--- src/rtl/param_counter_pkg.sv ---
// Shared constants and parameter-legality helper for the modulo up/down counter.
package param_counter_pkg;

  localparam int WRAP = 0;
  localparam int SAT  = 1;

  // A modulus is usable when it covers at least two states and fits in WIDTH bits.
  function automatic bit modulus_ok(input int width, input int modulus);
    return (modulus >= 2) && (modulus <= (1 << width));
  endfunction

endpackage

--- src/rtl/param_counter.sv ---
// Modulo-MODULUS up/down counter with clear/load, wrap or saturate at the bounds,
// a one-cycle terminal-count pulse and a sticky overflow flag.
module param_counter
  import param_counter_pkg::*;
#(
  parameter int WIDTH    = 4,
  parameter int MODULUS  = 16,
  parameter int SATURATE = WRAP
) (
  input  logic             clk,
  input  logic             rst,
  input  logic             enable,
  input  logic             up,
  input  logic             clear,
  input  logic             load,
  input  logic [WIDTH-1:0] load_value,
  output logic [WIDTH-1:0] count,
  output logic             tc,
  output logic             at_zero,
  output logic             at_max,
  output logic             overflow
);

  if (!modulus_ok(WIDTH, MODULUS)) begin : g_bad_modulus
    $error("param_counter: MODULUS must lie in 2..2**WIDTH");
  end

  // One extra bit so MODULUS == 2**WIDTH is representable without truncation.
  localparam logic [WIDTH:0] MOD_EXT = (WIDTH + 1)'(MODULUS);
  localparam logic [WIDTH:0] MAX_EXT = MOD_EXT - 1'b1;

  logic [WIDTH:0]   count_ext;
  logic [WIDTH:0]   inc_ext;
  logic [WIDTH:0]   dec_ext;
  logic [WIDTH-1:0] count_next;
  logic             tc_next;
  logic             overflow_next;
  logic             bound_hit;

  assign count_ext = {1'b0, count};
  assign inc_ext   = count_ext + 1'b1;
  assign dec_ext   = count_ext - 1'b1;
  assign at_zero   = (count == '0);
  assign at_max    = (count_ext == MAX_EXT);

  always_comb begin
    count_next    = count;
    tc_next       = 1'b0;
    overflow_next = overflow;
    bound_hit     = 1'b0;
    if (clear) begin
      count_next    = '0;
      overflow_next = 1'b0;
    end else if (load) begin
      // Out-of-range load values clamp to the top of the range.
      if ({1'b0, load_value} < MOD_EXT) count_next = load_value;
      else                              count_next = MAX_EXT[WIDTH-1:0];
    end else if (enable) begin
      if (up) begin
        if (at_max) begin
          bound_hit  = 1'b1;
          count_next = (SATURATE == SAT) ? count : '0;
        end else begin
          count_next = inc_ext[WIDTH-1:0];
        end
      end else begin
        if (at_zero) begin
          bound_hit  = 1'b1;
          count_next = (SATURATE == SAT) ? count : MAX_EXT[WIDTH-1:0];
        end else begin
          count_next = dec_ext[WIDTH-1:0];
        end
      end
    end
    if (bound_hit) begin
      tc_next       = 1'b1;
      overflow_next = 1'b1;
    end
  end

  always_ff @(posedge clk or negedge rst) begin
    if (!rst) begin
      count    <= '0;
      tc       <= 1'b0;
      overflow <= 1'b0;
    end else begin
      count    <= count_next;
      tc       <= tc_next;
      overflow <= overflow_next;
    end
  end

endmodule

--- config.mk ---
export PLATFORM = asap7
export DESIGN_NAME = param_counter
export DESIGN_NICKNAME = d
export VERILOG_FILES = /design/src/rtl/param_counter_pkg.sv /design/src/rtl/param_counter.sv
export SDC_FILE = /design/constraint.sdc
export NUM_CORES = 1
export LEC_CHECK = 0
export ABC_AREA = 0
export ABC_CLOCK_PERIOD_IN_PS = 191
export BUFFER_PORTS_ARGS = -buffer_cell BUFx2_ASAP7_75t_R
export CORE_AREA = 1 1 5.1 5.3
export CORNER = TC
export CTS_BUF_LIST = BUFx8_ASAP7_75t_R
export CTS_CLUSTER_SIZE = 40
export DETAILED_ROUTE_END_ITERATION = 16
export DIE_AREA = 0 0 6.1 6.3
export PLACE_DENSITY = 0.74
export SYNTH_ARGS = -nofsm -noshare
export SYNTH_HDL_FRONTEND = slang
export SYNTH_SLANG_ARGS = --single-unit
export TNS_END_PERCENT = 10
--- constraint.sdc ---
# times in ps, capacitances in fF
create_clock -name clk -period 191 [get_ports clk]
set_clock_uncertainty 5 [all_clocks]
set_input_delay 28.65 -clock clk [delete_from_list [all_inputs] [get_ports clk]]
set_output_delay 28.65 -clock clk [all_outputs]
set_load 1 [all_outputs]
# Yosys cells after proc, flatten, opt, wreduce, memory -nomap -nowiden
# Cells that the tools add are included.
# classes
shift	0
n_mux	15
n_addsub	2
order_cmp	0
bitwise_logic	0
n_div	0
reduce_logical	3
multipliers	0
n_eq_ne	1
# ops
op	count
$mux 4	6
$mux 1	9
$add 4x1->4 const B	1
$eq 4x4->1 const B	1
$logic_not 4->1	1
$sub 4x1->4 const B	1
$reduce_bool 3->1	1
$reduce_bool 2->1	1
# word_totals
mem_count	0
regBits	6
output_inout_bits	8
ram_bits	0
mem_bits_ro	0
latch_bits	0

# Logic depth before layout (Yosys ltp)
# Gate-level depths: netlist of run 1.
# depth
ltp_word	7
ltp_mapped	5
mapped_depth_nobuf	4

# Worst setup path after synthesis of run 1
# Ideal clock, no wire load.
# synth_timing
path_kind	flip-flop to flip-flop
start	register count[1]
end	register overflow
t_arrival_ps	174.4
path_stages_with_launch	5
slack_ps	-12.0
cell_sequence	DFFASRHQNx1 BUFx12f OR5x1 AO21x1 AOI21x1
# synth_between
elab_chain_cells	7
# synth_lines
item	line_no	text
start: declaration	param_counter.sv:17	output logic [WIDTH-1:0] count,
start signal: assignment	param_counter.sv:87	count <= count_next;
$eq 4x4->1 or $logic_not 4->1 (tied branches)	param_counter.sv:44, param_counter.sv:43	
$mux 1, on equally long branches	param_counter.sv:60, param_counter.sv:67	
$mux 1 *	param_counter.sv:59	if (up) begin
$mux 1 *	param_counter.sv:58	end else if (enable) begin
$mux 1 *	param_counter.sv:54	end else if (load) begin
$mux 1 *	param_counter.sv:51	if (clear) begin
$mux 1 or $reduce_bool 2->1 (tied branches)	--	
end signal: assignment	param_counter.sv:89	overflow <= overflow_next;
end: declaration	param_counter.sv:21	output logic overflow
# Every way passes the cells marked *; elsewhere a longest branch is shown, timed or not.
# A chain may end at the register's enable or synchronous reset.

# Final worst setup path of run 1
# layout_timing
start	register count[3]
end	output port at_max
# layout_between
elab_chain_cells	1
# layout_lines
item	line_no	text
$eq 4x4->1	param_counter.sv:44	assign at_max = (count_ext == MAX_EXT);
end: declaration	param_counter.sv:20	output logic at_max,
# Every way passes these cells.

==> summary.txt, run 1 <==
Synthesis
  • Post-synthesis cell type count: 25
  • Post-synthesis cell count: 57
  • Seq/Total Area, Yosys: 31.5%
  • Yosys reg bits: 6
  • Cell Area, Synth: between 7 and 8 µm²
  • Syn_area_per_cell: about 0.13 µm²
  • Synth warn: 1

Clock network
  • CTS clk-pin slew, worst paths: between 9 and 10 ps
  • CTS H-tree depth: 1
  • Root Driver: BUFx8
  • CTS buffer count: 3
  • Clock Latency Late Sink: 41 ps
  • CTS tree: done
  • TritonCTS Sinks: 6
  • Clk buf depth: 2

Global route
  • Total gr overflow: 0
  • First-pass GRT wire length: about 260 µm
  • Pin count of the biggest net entering global routing: 9
  • Number of global-route vias before repair: around 620
  • GRT Overall Usage: under 10%

Finish
  • Sequential cell area: 2.27 µm²
  • Filler Cell Count: about 100
  • Nets@finish: 104
  • Share of cells above drive strength 1: between 50 and 60%
  • Area of the multi-input gates: 3.85 µm²
  • # diodes: 0
  • Util after Layout: about 70%
  • Most frequent cells in the layout: BUFx2 (14), BUFx3 (8), INVx1 (7)
  • Design area: approximately 12 µm²
  • Area Growth Syn to Fin: 60.0%
  • Most common cell after layout, fill and taps aside: BUFx2

Setup path
  • Worst Setup Start Kind: flip-flop
  • Critical path's largest stage delay: about 60 ps
  • CP arrival: around 190 ps
  • CP required: approximately 160 ps
  • Crit end category: output pin
  • Worst path buffer plus inverter count: 3
  • Critical path class: flip-flop to output pin
  • CP delay by family, top: flip-flops
  • Critical-path top delay cell: DFFASRHQNx1
  • Crit path max fanout: 3
  • Most used cell along the critical path: BUFx3
  • Crit-path cells: BUFx3 -> OR4x1 -> INVx1 -> BUFx3

STA
  • Final setup vio count: 10
  • Setup ws final: -31.8 ps
  • Hold_ws: between 2 and 3 ps
  • F_max: around 4.5 GHz
  • Actual slew at the worst max-slew pin: 40.0 ps
  • Fin crit share: 117%
  • Max transition margin: approximately 88%
  • Fin crit period: 223 ps
  • Final slew viol count: 0
  • RSZ-0062 raised after global routing: true
  • Final Hold Viols: 0

Drt
  • Drt drc: 0
  • WL/cell: roughly 1.3 µm
  • Total Wirelength: roughly 160 µm
  • Routed length on M3: 82 µm
  • Total number of vias: 617
  • Drt via density: 5.06
  • M4 Wirelength: approximately 20 µm
  • Routed Antenna Nets: 0
  • M2 WL: approximately 49 µm
  • Pre-antenna DRT Iters: 2
  • First DRT Iteration DRCs: 2

Pwr
  • IR Drop Worst-Case VDD: ~4.2 mV
  • Tot Pwr: ~0.00015 W
  • Total net switching power: 0.0000400 W
  • Seq pwr share: between 10% and 20%
  • Int Pwr: about 0.00011 W
  • Sw frac: a little over a quarter
  • Clock share of power: between 40 and 50%
  • Gate power share: between 30 and 40%
  • P_leak: around 11 nW
  • Cell area power density: between 10000 and 15000 nW/µm²

Flow run
  • Max Cap Viol: 0

Place
  • DPL Wire Length: 121 µm
  • RePlAce Congestion: roughly 0.48
  • Buffers added on ports: 17
  • Dpl cell area: around 9.6 µm²

Worst hold path
  • Hold Path Class: input port to flip-flop

Die
  • Row Count: 15
  • Boundary Pins: 18
  • Initial Util: around 44%
  • Chip Height: 6.30 µm
  • Die Width: a little over 6 µm
  • Die ar.: between 30 and 40 µm²
  • Area of the core: between 15 and 20 µm²

Status
  • Violated checks: setup timing
  • Status: finished with violations
synthesized netlist by cell type:
library cell / number / area share [%]
AND2x2: 3 / 3.6
AND3x1: 2 / 2.4
AND4x1: 2 / 2.8
AND4x2: 2 / 3.2
AO21x1: 2 / 2.4
AO32x1: 1 / 1.6
AOI21x1: 2 / 3.2
BUFx12f: 1 / 3.6
BUFx4f: 1 / 1.6
BUFx6f: 1 / 2.0
DFFASRHQNx1: 6 / 32
INVx1: 9 / 5.5
INVx4: 1 / 1.2
INVx5: 1 / 1.4
NAND2x1: 3 / 3.6
NOR2x1: 3 / 3.6
NOR3x1: 1 / 2.2
OA211x2: 1 / 1.6
OA21x2: 2 / 2.8
OR3x1: 4 / 4.8
OR4x1: 4 / 5.7
OR5x1: 1 / 1.6
TIEHIx1: 1 / 0.61
XNOR2x1: 2 / 4.8
XNOR2x2: 1 / 2.2
per-stage QoR:
step	TNS, ps	instances	setup WS, ps
5_1_grt	-209	122	-37.5
2_1_floorplan	-13.9	62	-7.71
6_report	-168	122	-31.8
3_3_place_gp	-22.7	111	-8.49
3_5_place_dp	-28.2	111	-8.00
4_1_cts	-164	121	-32.1
sequential cells by signal, indices dropped and copies added, names as in the netlist:
register	flops
tc	1
overflow	1
count	4
worst paths after layout:
check                           cells past startpoint  slack, ps        to      from
worst min register to register                      1         54  overflow  overflow
worst max-delay path                                4        -32    at_max  count[3]
worst max register to register                      6        -22  count[1]  count[1]
min in group asynchronous                           3          8  count[1]       rst
worst min-delay path                                2          3  overflow     clear
max in group asynchronous                           3        160  count[2]       rst
metal layers:
| layer | part of all wire (%) | track usage (%) | vias up |
|---|---|---|---|
| M7 | 0 | 0 | - |
| M6 | 0 | 0 | 0 |
| M5 | 3.8 | 3.48 | 0 |
| M4 | 13 | 2.41 | 10 |
| M3 | 52 | 10.8 | 40 |
| M2 | 31 | 10.7 | 314 |
| M1 | - | - | 253 |
kinds of logic (layout without fill, tap and decap cells):
group | after synthesis | count (layout) | share of synthesized area (%)
other | 1 | 6 | 0.606
AND/OR/NAND/NOR | 25 | 25 | 33.7
flip-flops | 6 | 6 | 31.5
buffers and inverters | 14 | 44 | 15.4
XOR/XNOR | 3 | 3 | 7.07
AO/OA/AOI/OAI | 8 | 8 | 11.7
what timing repair did:
item | 4_1_cts | 5_1_grt
pin swaps | 2 | 3
endpoints found under the setup margin | 9 | 12
setup buffers | 5 | 1
hold endpoints to repair | 6 | 0
gates resized for setup | 16 | 4
hold buffers | 2 | 0
worst reg2reg max path, stage delays in order, from the launching register on:
cell,delay (ps)
DFFASRHQNx1,57
BUFx6f,22
BUFx12f,18
XNOR2x1,25
XNOR2x1,23
OA211x2,26
OA21x2,21
power groups by stage:
stage | logic, W | registers (W) | clock network (W)
final | 0.0000549 | 0.0000288 | 0.0000680
after global routing | 0.0000571 | 0.0000289 | 0.0000702
after CTS | 0.0000527 | 0.0000288 | 0.0000682
after detailed placement | 0.0000400 | 0.0000297 | 0
after global placement | 0.0000399 | 0.0000297 | 0
after floorplan | 0.0000277 | 0.0000295 | 0
layout make-up:
cell class              count  share of cell area (%)
inverters                  11                    5.56
clock buffers               3                    4.55
well taps                  30                    7.58
repair buffers             30                    27.0
tie cells                   6                    2.27
multi-input cells          36                    33.3
flip-flops and latches      6                    19.7
Note: power is estimated with default switching activity, not from simulation.
==> run 2, diff against run 1 <==
- ABC_AREA: 0 -> 1
==> run 2 against run 1 <==
  * Sequential power rose by 12%
  * Count of clock-buffer cells in the layout did not move
  * Flip-flop and latch count is the same
  * Critical path type unchanged
  * Worst setup slack got worse by 7.2 ps
  * Highest routed layer unchanged
  * Critical path depth is the same
  * Clock power up 2%
  * Routed wire length fell by 6.9%
  * The flow still finishes with violations (setup timing)
  * Power rose by 7.2%
  * Via count is 0.49% lower
  * Register-to-register slack got worse by 5 ps
==> summary.txt, run 2 <==
Setup path
  • Crit path max fanout: 3 (unchanged)
  • CP required: 157 ps (about the same)
  • CP startpoint: count[1]
  • Worst Setup Start Kind: flip-flop
  • Critical path class: flip-flop to output pin
  • R2R Setup Slk: -26 ps (-5 ps)
  • CP arrival: 196 ps (+7 ps)
  • Crit end category: output pin
  • R2R Path Start: count[0]

Synthesis
  • Seq/Total Area, Yosys: 31.1% (-0.38 points)
  • Synth top area share: 31.1% (-0.38 points)
  • Synth cell count leaders: INVx1 (7), DFFASRHQNx1 (6), OAI21x1 (6)
  • Predominant post-synthesis flop cell: DFFASRHQNx1
  • Synth area leader: DFFASRHQNx1
  • Yosys reg bits: 6 (unchanged)
  • Post-synthesis cell count: 57 (unchanged)
  • Syn_area_per_cell: 0.128 µm² (+1.2%)
  • FFs w/ async S/R, synth: 100% (unchanged)
  • Most common cell in the netlist: INVx1
  • Post-synthesis cell type count: 21 (-16%)
  • Cell Area, Synth: 7.31 µm² (+1.2%)
  • Top post-synthesis cells by area: DFFASRHQNx1 (31%), OAI21x1 (9.6%), NAND3x1 (6.6%)
  • Synth warn: 1 (unchanged)

Drt
  • Routed Antenna Nets: 0 (unchanged)
  • Routed length on M3: 73 µm (-11%)
  • M4 Wirelength: 19 µm (-5.0%)
  • Pre-antenna DRT Iters: 2 (unchanged)
  • Total number of vias: 614 (-0.49%)
  • Drt via density: 4.72 (-6.6%)
  • First DRT Iteration DRCs: 8 (+6)
  • M2 WL: 46 µm (-6.1%)
  • Drt drc: 0 (unchanged)
  • WL/cell: 1.14 µm (-13%)
  • Total Wirelength: 148 µm (-6.9%)

Die
  • Chip Height: 6.30 µm (unchanged)
  • Row Count: 15 (unchanged)
  • Boundary Pins: 18 (unchanged)
  • Die Width: 6.10 µm (unchanged)
  • Die ar.: 38.4 µm² (unchanged)
  • Initial Util: 44.5% (+0.54 points)
  • Area of the core: 16.4 µm² (unchanged)

STA
  • F_max: 4.35 GHz (-3.1%)
  • Final setup vio count: 10 (unchanged)
  • RSZ-0062 raised after global routing: true
  • Fin crit share: 120% (+3.8 points)
  • Final Hold Viols: 0 (unchanged)
  • Actual slew at the worst max-slew pin: 53.0 ps (+13.1 ps)
  • Final slew viol count: 0 (unchanged)
  • Max transition margin: 83.4% (-4.1 points)
  • Fin crit period: 230 ps (+7.25 ps)
  • Setup TNS Final: -226 ps (-57.6 ps)
  • Setup ws final: -39.1 ps (-7.25 ps)
  • Hold_ws: 4.76 ps (+1.94 ps)

Finish
  • Share of cells above drive strength 1: 56.0% (+4.9 points)
  • Largest regs: count x4, overflow x1, tc x1
  • Most frequent cells in the layout: BUFx3 (16), BUFx2 (14), OAI21x1 (6), DFFASRHQNx1 (6), TIEHIx1 (6)
  • Area Growth Syn to Fin: 65.3%
  • Max reg flops: 4 (unchanged)
  • Biggest register: count
  • Filler Cell Count: 94 (-5.1%)
  • Sequential cell area: 2.27 µm² (unchanged)
  • Area of the multi-input gates: 4.39 µm² (+14%)
  • Most common cell after layout, fill and taps aside: BUFx3
  • # diodes: 0 (unchanged)
  • Nets@finish: 112 (+7.7%)

Worst hold path
  • Worst hold start: load_value[1]
  • Hold Path Class: input port to flip-flop

Flow run
  • Max Cap Viol: 0 (unchanged)

Clock network
  • Clk buf depth: 2 (unchanged)
  • Clock Latency Late Sink: 41 ps (about the same)
  • TritonCTS Sinks: 6 (unchanged)
  • CTS buffer count: 3 (unchanged)
  • CTS clk-pin slew, worst paths: 10 ps (about the same)
  • Root Driver: BUFx8
  • CTS H-tree depth: 1 (unchanged)
  • CTS tree: done

Global route
  • Number of global-route vias before repair: 643 (+4.6%)
  • Total gr overflow: 0 (unchanged)
  • Pin count of the biggest net entering global routing: 7 (-2)
  • First-pass GRT wire length: 247 µm (-5.4%)
  • GRT Overall Usage: 5.28% (-0.30 points)

Pwr
  • Cell area power density: 13500 nW/µm² (+2.5%)
  • IR Drop Worst-Case VDD: 3.34 mV (-20%)
  • P_leak: 10.3 nW (-2.3%)

Status
  • Status: finished with violations
  • Violated checks: setup timing

Place
  • DPL Wire Length: 123 µm (+1.2%)
  • Pre-CTS setup slack: -14.1 ps (-6.09 ps)
  • RePlAce Congestion: 0.481 (+0.40%)
  • Buffers added on ports: 17 (unchanged)
## run 2: cell count changes after synthesis, moves of 3 or more
cell     change
OR3x1        -4
NAND2x2      +3
NAND3x1      +3
OR4x1        -4
OAI21x1      +6
INVx2        +3
## run 2: critical path, stage by stage (launching register included)
cell,delay (ps)
DFFASRHQNx1,70
AND2x4,29
BUFx6f,16
AND3x1,23
BUFx3,18
## run 2: cell families (layout without fill, tap and decap cells)
logic type	Yosys count	in the layout	synth area share [%]
other	1	6	0.599
AOI/OAI and AO/OA	15	15	23.4
DFF	6	6	31.1
buffers and inverters	11	49	8.18
xor gates and xnor gates	1	1	2.20
and+or+nand+nor	23	23	34.5
## run 2: metal layers
metal	global-route usage (%)	share of wire, %	vias up
M4	3.56	13	12
M7	0	0	-
M3	10.0	49	32
M2	9.69	31	307
M5	2.83	5.4	0
M6	0	0	0
M1	-	-	263
## run 2: metrics by stage
stage,utilization (%),instances,area (µm²),total power (W)
global route,73.6,130,12.1,0.000168
finish,73.6,130,12.1,0.000163
floorplan,-,62,7.52,0.0000641
global placement,64.6,120,10.6,0.0000835
CTS,72.7,129,11.9,0.000162
detailed placement,64.6,120,10.6,0.0000839
## run 2: final timing paths
kind                                  to  cells past startpoint
worst min-delay path            count[1]                      3
min in group asynchronous       count[3]                      3
max in group asynchronous       count[0]                      3
worst max-delay path             at_zero                      4
worst min register to register  overflow                      2
worst max register to register  count[3]                      7
## run 2: timing repair
action                                  in CTS  in global routing
endpoints found under the setup margin      10                 10
hold buffers                                 2                  0
setup buffers                                4                  1
hold endpoints to repair                     6                  0
gates resized for setup                     13                  2
pin swaps                                    4                  0
## run 2: power by group
group	switching, W	internal, W
Combinational	0.0000281	0.0000330
Sequential	0.00000353	0.0000287
Clock	0.0000163	0.0000529
## run 2: area by class of cell
| class | instances | share of cell area [%] |
|---|---|---|
| Clock buffer | 3 | 4.35 |
| Inverter | 11 | 5.19 |
| Multi-Input combinational cell | 39 | 36.4 |
| Sequential cell | 6 | 18.8 |
| Tap cell | 30 | 7.25 |
| Tie cell | 6 | 2.17 |
| Timing Repair Buffer | 35 | 25.8 |
==> run 3, diff against run 2 <==
- PLACE_DENSITY: 0.74 -> 0.72
==> run 3 against run 2 <==
  * The run still ends with setup timing unresolved
  * Count of clock-buffer cells in the layout unchanged
  * Fmax down 0.24%
  * Core utilization up 0.36 points
  * Non-clock buffer count unchanged
  * Via count up 10%
  * Critical path depth unchanged
  * Highest routed layer unchanged
  * Power up 0.22%
  * Largest cell class unchanged
  * Sequential power about the same
  * Register-to-register slack worse by 4 ps
  * Sequential share of layout area down 0.091 points
==> summary.txt, run 3 (synthesized netlist as in run 2, its figures left out) <==
Status
  • Status: finished with violations
  • Violated checks: setup timing

Setup path
  • Critical path's largest stage delay: 71 ps (about the same)
  • Critical path class: flip-flop to output pin
  • CP arrival: 197 ps (about the same)
  • Worst Setup Start Kind: flip-flop
  • CP delay by family, top: flip-flops
  • CP startpoint: count[0]
  • Critical-path top delay cell: DFFASRHQNx1
  • CP required: 157 ps (about the same)
  • Crit-path cells: AND2x4 -> BUFx6f -> AND3x1 -> BUFx3
  • Worst path buffer plus inverter count: 2 (unchanged)
  • Crit path max fanout: 3 (unchanged)
  • R2R Path Start: count[1]
  • Crit end category: output pin

Drt
  • Routed length on M3: 89 µm (+22%)
  • M4 Wirelength: 14 µm (-26%)
  • Drt via density: 5.22 (+10%)
  • Total Wirelength: 164 µm (+11%)
  • Total number of vias: 678 (+10%)
  • Routed Antenna Nets: 0 (unchanged)
  • Pre-antenna DRT Iters: 1 (-1)
  • M2 WL: 51 µm (+11%)
  • First DRT Iteration DRCs: 0 (-8)
  • Drt drc: 0 (unchanged)
  • WL/cell: 1.26 µm (+11%)

Finish
  • Non-Filler Instances: 130 (unchanged)
  • Biggest register: count
  • Max reg flops: 4 (unchanged)
  • Area Growth Syn to Fin: 66.1%
  • Nets@finish: 112 (unchanged)
  • Util after Layout: 74.0% (+0.36 points)
  • Most frequent cells in the layout: BUFx3 (16), BUFx2 (14), OAI21x1 (6), DFFASRHQNx1 (6), TIEHIx1 (6)
  • Most common cell after layout, fill and taps aside: BUFx3
  • # diodes: 0 (unchanged)
  • Share of cells above drive strength 1: 56.0% (unchanged)
  • Largest regs: count x4, overflow x1, tc x1

Pwr
  • Cell area power density: 13400 nW/µm² (-0.26%)
  • Seq pwr share: 19.9% (about the same)
  • P_leak: 10.4 nW (+1.7%)
  • IR Drop Worst-Case VDD: 5.36 mV (+61%)
  • Tot Pwr: 0.000163 W (+0.22%)
  • Gate power share: 37.9% (+0.3 points)
  • Sw frac: 29.6% (+0.11 points)
  • Int Pwr: 0.000115 W (about the same)
  • Clock share of power: 42.2% (-0.4 points)
  • Total net switching power: 0.0000482 W (+0.58%)

STA
  • Final Hold Viols: 0 (unchanged)
  • Max transition margin: 83.0% (-0.42 points)
  • Final setup vio count: 10 (unchanged)
  • Setup ws final: -39.6 ps (-0.564 ps)
  • RSZ-0062 raised after global routing: true
  • Final slew viol count: 0 (unchanged)
  • Actual slew at the worst max-slew pin: 54.4 ps (+1.35 ps)
  • Fin crit share: 121% (+0.30 points)
  • Fin crit period: 231 ps (+0.564 ps)
  • F_max: 4.34 GHz (-0.24%)

Place
  • Placed Cells: 120 (unchanged)
  • RePlAce Congestion: 0.478 (-0.60%)
  • Buffers added on ports: 17 (unchanged)
  • DPL Wire Length: 130 µm (+5.5%)

Worst hold path
  • Worst hold start: load_value[1]
  • Hold Path Class: input port to flip-flop

Die
  • Area of the core: 16.4 µm² (unchanged)
  • Row Count: 15 (unchanged)
  • Chip Height: 6.30 µm (unchanged)
  • Initial Util: 44.5% (unchanged)
  • Die ar.: 38.4 µm² (unchanged)
  • Die Width: 6.10 µm (unchanged)
  • Boundary Pins: 18 (unchanged)

Global route
  • Pin count of the biggest net entering global routing: 7 (unchanged)
  • First-pass GRT wire length: 274 µm (+11%)
  • Total gr overflow: 0 (unchanged)
  • GRT Overall Usage: 5.80% (+0.52 points)
  • Number of global-route vias before repair: 685 (+6.5%)

Clock network
  • CTS H-tree depth: 1 (unchanged)
  • Clk buf depth: 2 (unchanged)
  • CTS clk-pin slew, worst paths: 10 ps (about the same)
  • Clock Latency Late Sink: 41 ps (about the same)
  • Root Driver: BUFx8
  • TritonCTS Sinks: 6 (unchanged)
  • CTS tree: done
  • CTS buffer count: 3 (unchanged)

Flow run
  • Max Cap Viol: 0 (unchanged)
-- run 3: changes by cell type in the layout (fill, tap and decap cells not counted) --
cell    change
BUFx6f      +1
INVx4       +1
BUFx4f      -1
INVx2       -1
-- run 3: layout make-up --
type / instances / area, µm²
tap: 30 / 0.875
tie: 6 / 0.262
clock buffer: 3 / 0.525
timing repair buffer: 35 / 3.15
multi-input combinational: 39 / 4.39
inverter: 11 / 0.656
sequential: 6 / 2.27
fill: 99 / 4.27
-- run 3: layer usage --
metal	share of wire, %	GRT usage [%]	vias to the layer above
M1	-	-	263
M6	0	0	0
M4	8.5	3.10	12
M7	0	0	-
M2	31	10.4	371
M3	54	12.2	32
M5	5.5	2.50	0
-- run 3: worst paths after layout --
check	to	slack [ps]	depth (start not counted)
max	at_zero	-40	4
min	count[1]	5	3
max reg2reg	count[3]	-30	7
min reg2reg	overflow	73	2
max in group asynchronous	count[0]	159	3
min in group asynchronous	count[3]	9	3
-- run 3: what timing repair did --
action | in CTS | in global routing
pin swaps | 5 | 4
setup endpoints to repair | 10 | 10
hold buffers | 2 | 0
setup buffers | 3 | 2
resized for setup | 12 | 4
hold endpoints to repair | 6 | 0
-- run 3: worst register-to-register path: cells and delay by family (launching register included) --
family	cells	stage delay (ps)
simple gates	4	73
compound gates	2	31
flops	1	74
buf+inv	1	21
-- run 3: power by group through the flow --
| stage | Sequential (W) | Combinational (W) | Clock [W] |
|---|---|---|---|
| finish | 0.0000324 | 0.0000617 | 0.0000688 |
| global route | 0.0000327 | 0.0000643 | 0.0000709 |
| CTS | 0.0000324 | 0.0000581 | 0.0000693 |
| detailed placement | 0.0000328 | 0.0000513 | 0 |
| global placement | 0.0000327 | 0.0000509 | 0 |
| floorplan | 0.0000340 | 0.0000301 | 0 |
-- run 3: per-stage QoR --
step	TNS, ps	hold WS, ps	setup slack (ps)	cell area, µm²
after CTS	-214	4.86	-40.8	11.8
after detailed placement	-67.3	22.1	-14.0	10.6
after global routing	-292	5.31	-44.9	12.1
after global placement	-44.2	21.5	-11.8	10.6
after floorplan	-47.1	2.49	-16.0	7.52
final	-244	4.85	-39.6	12.1
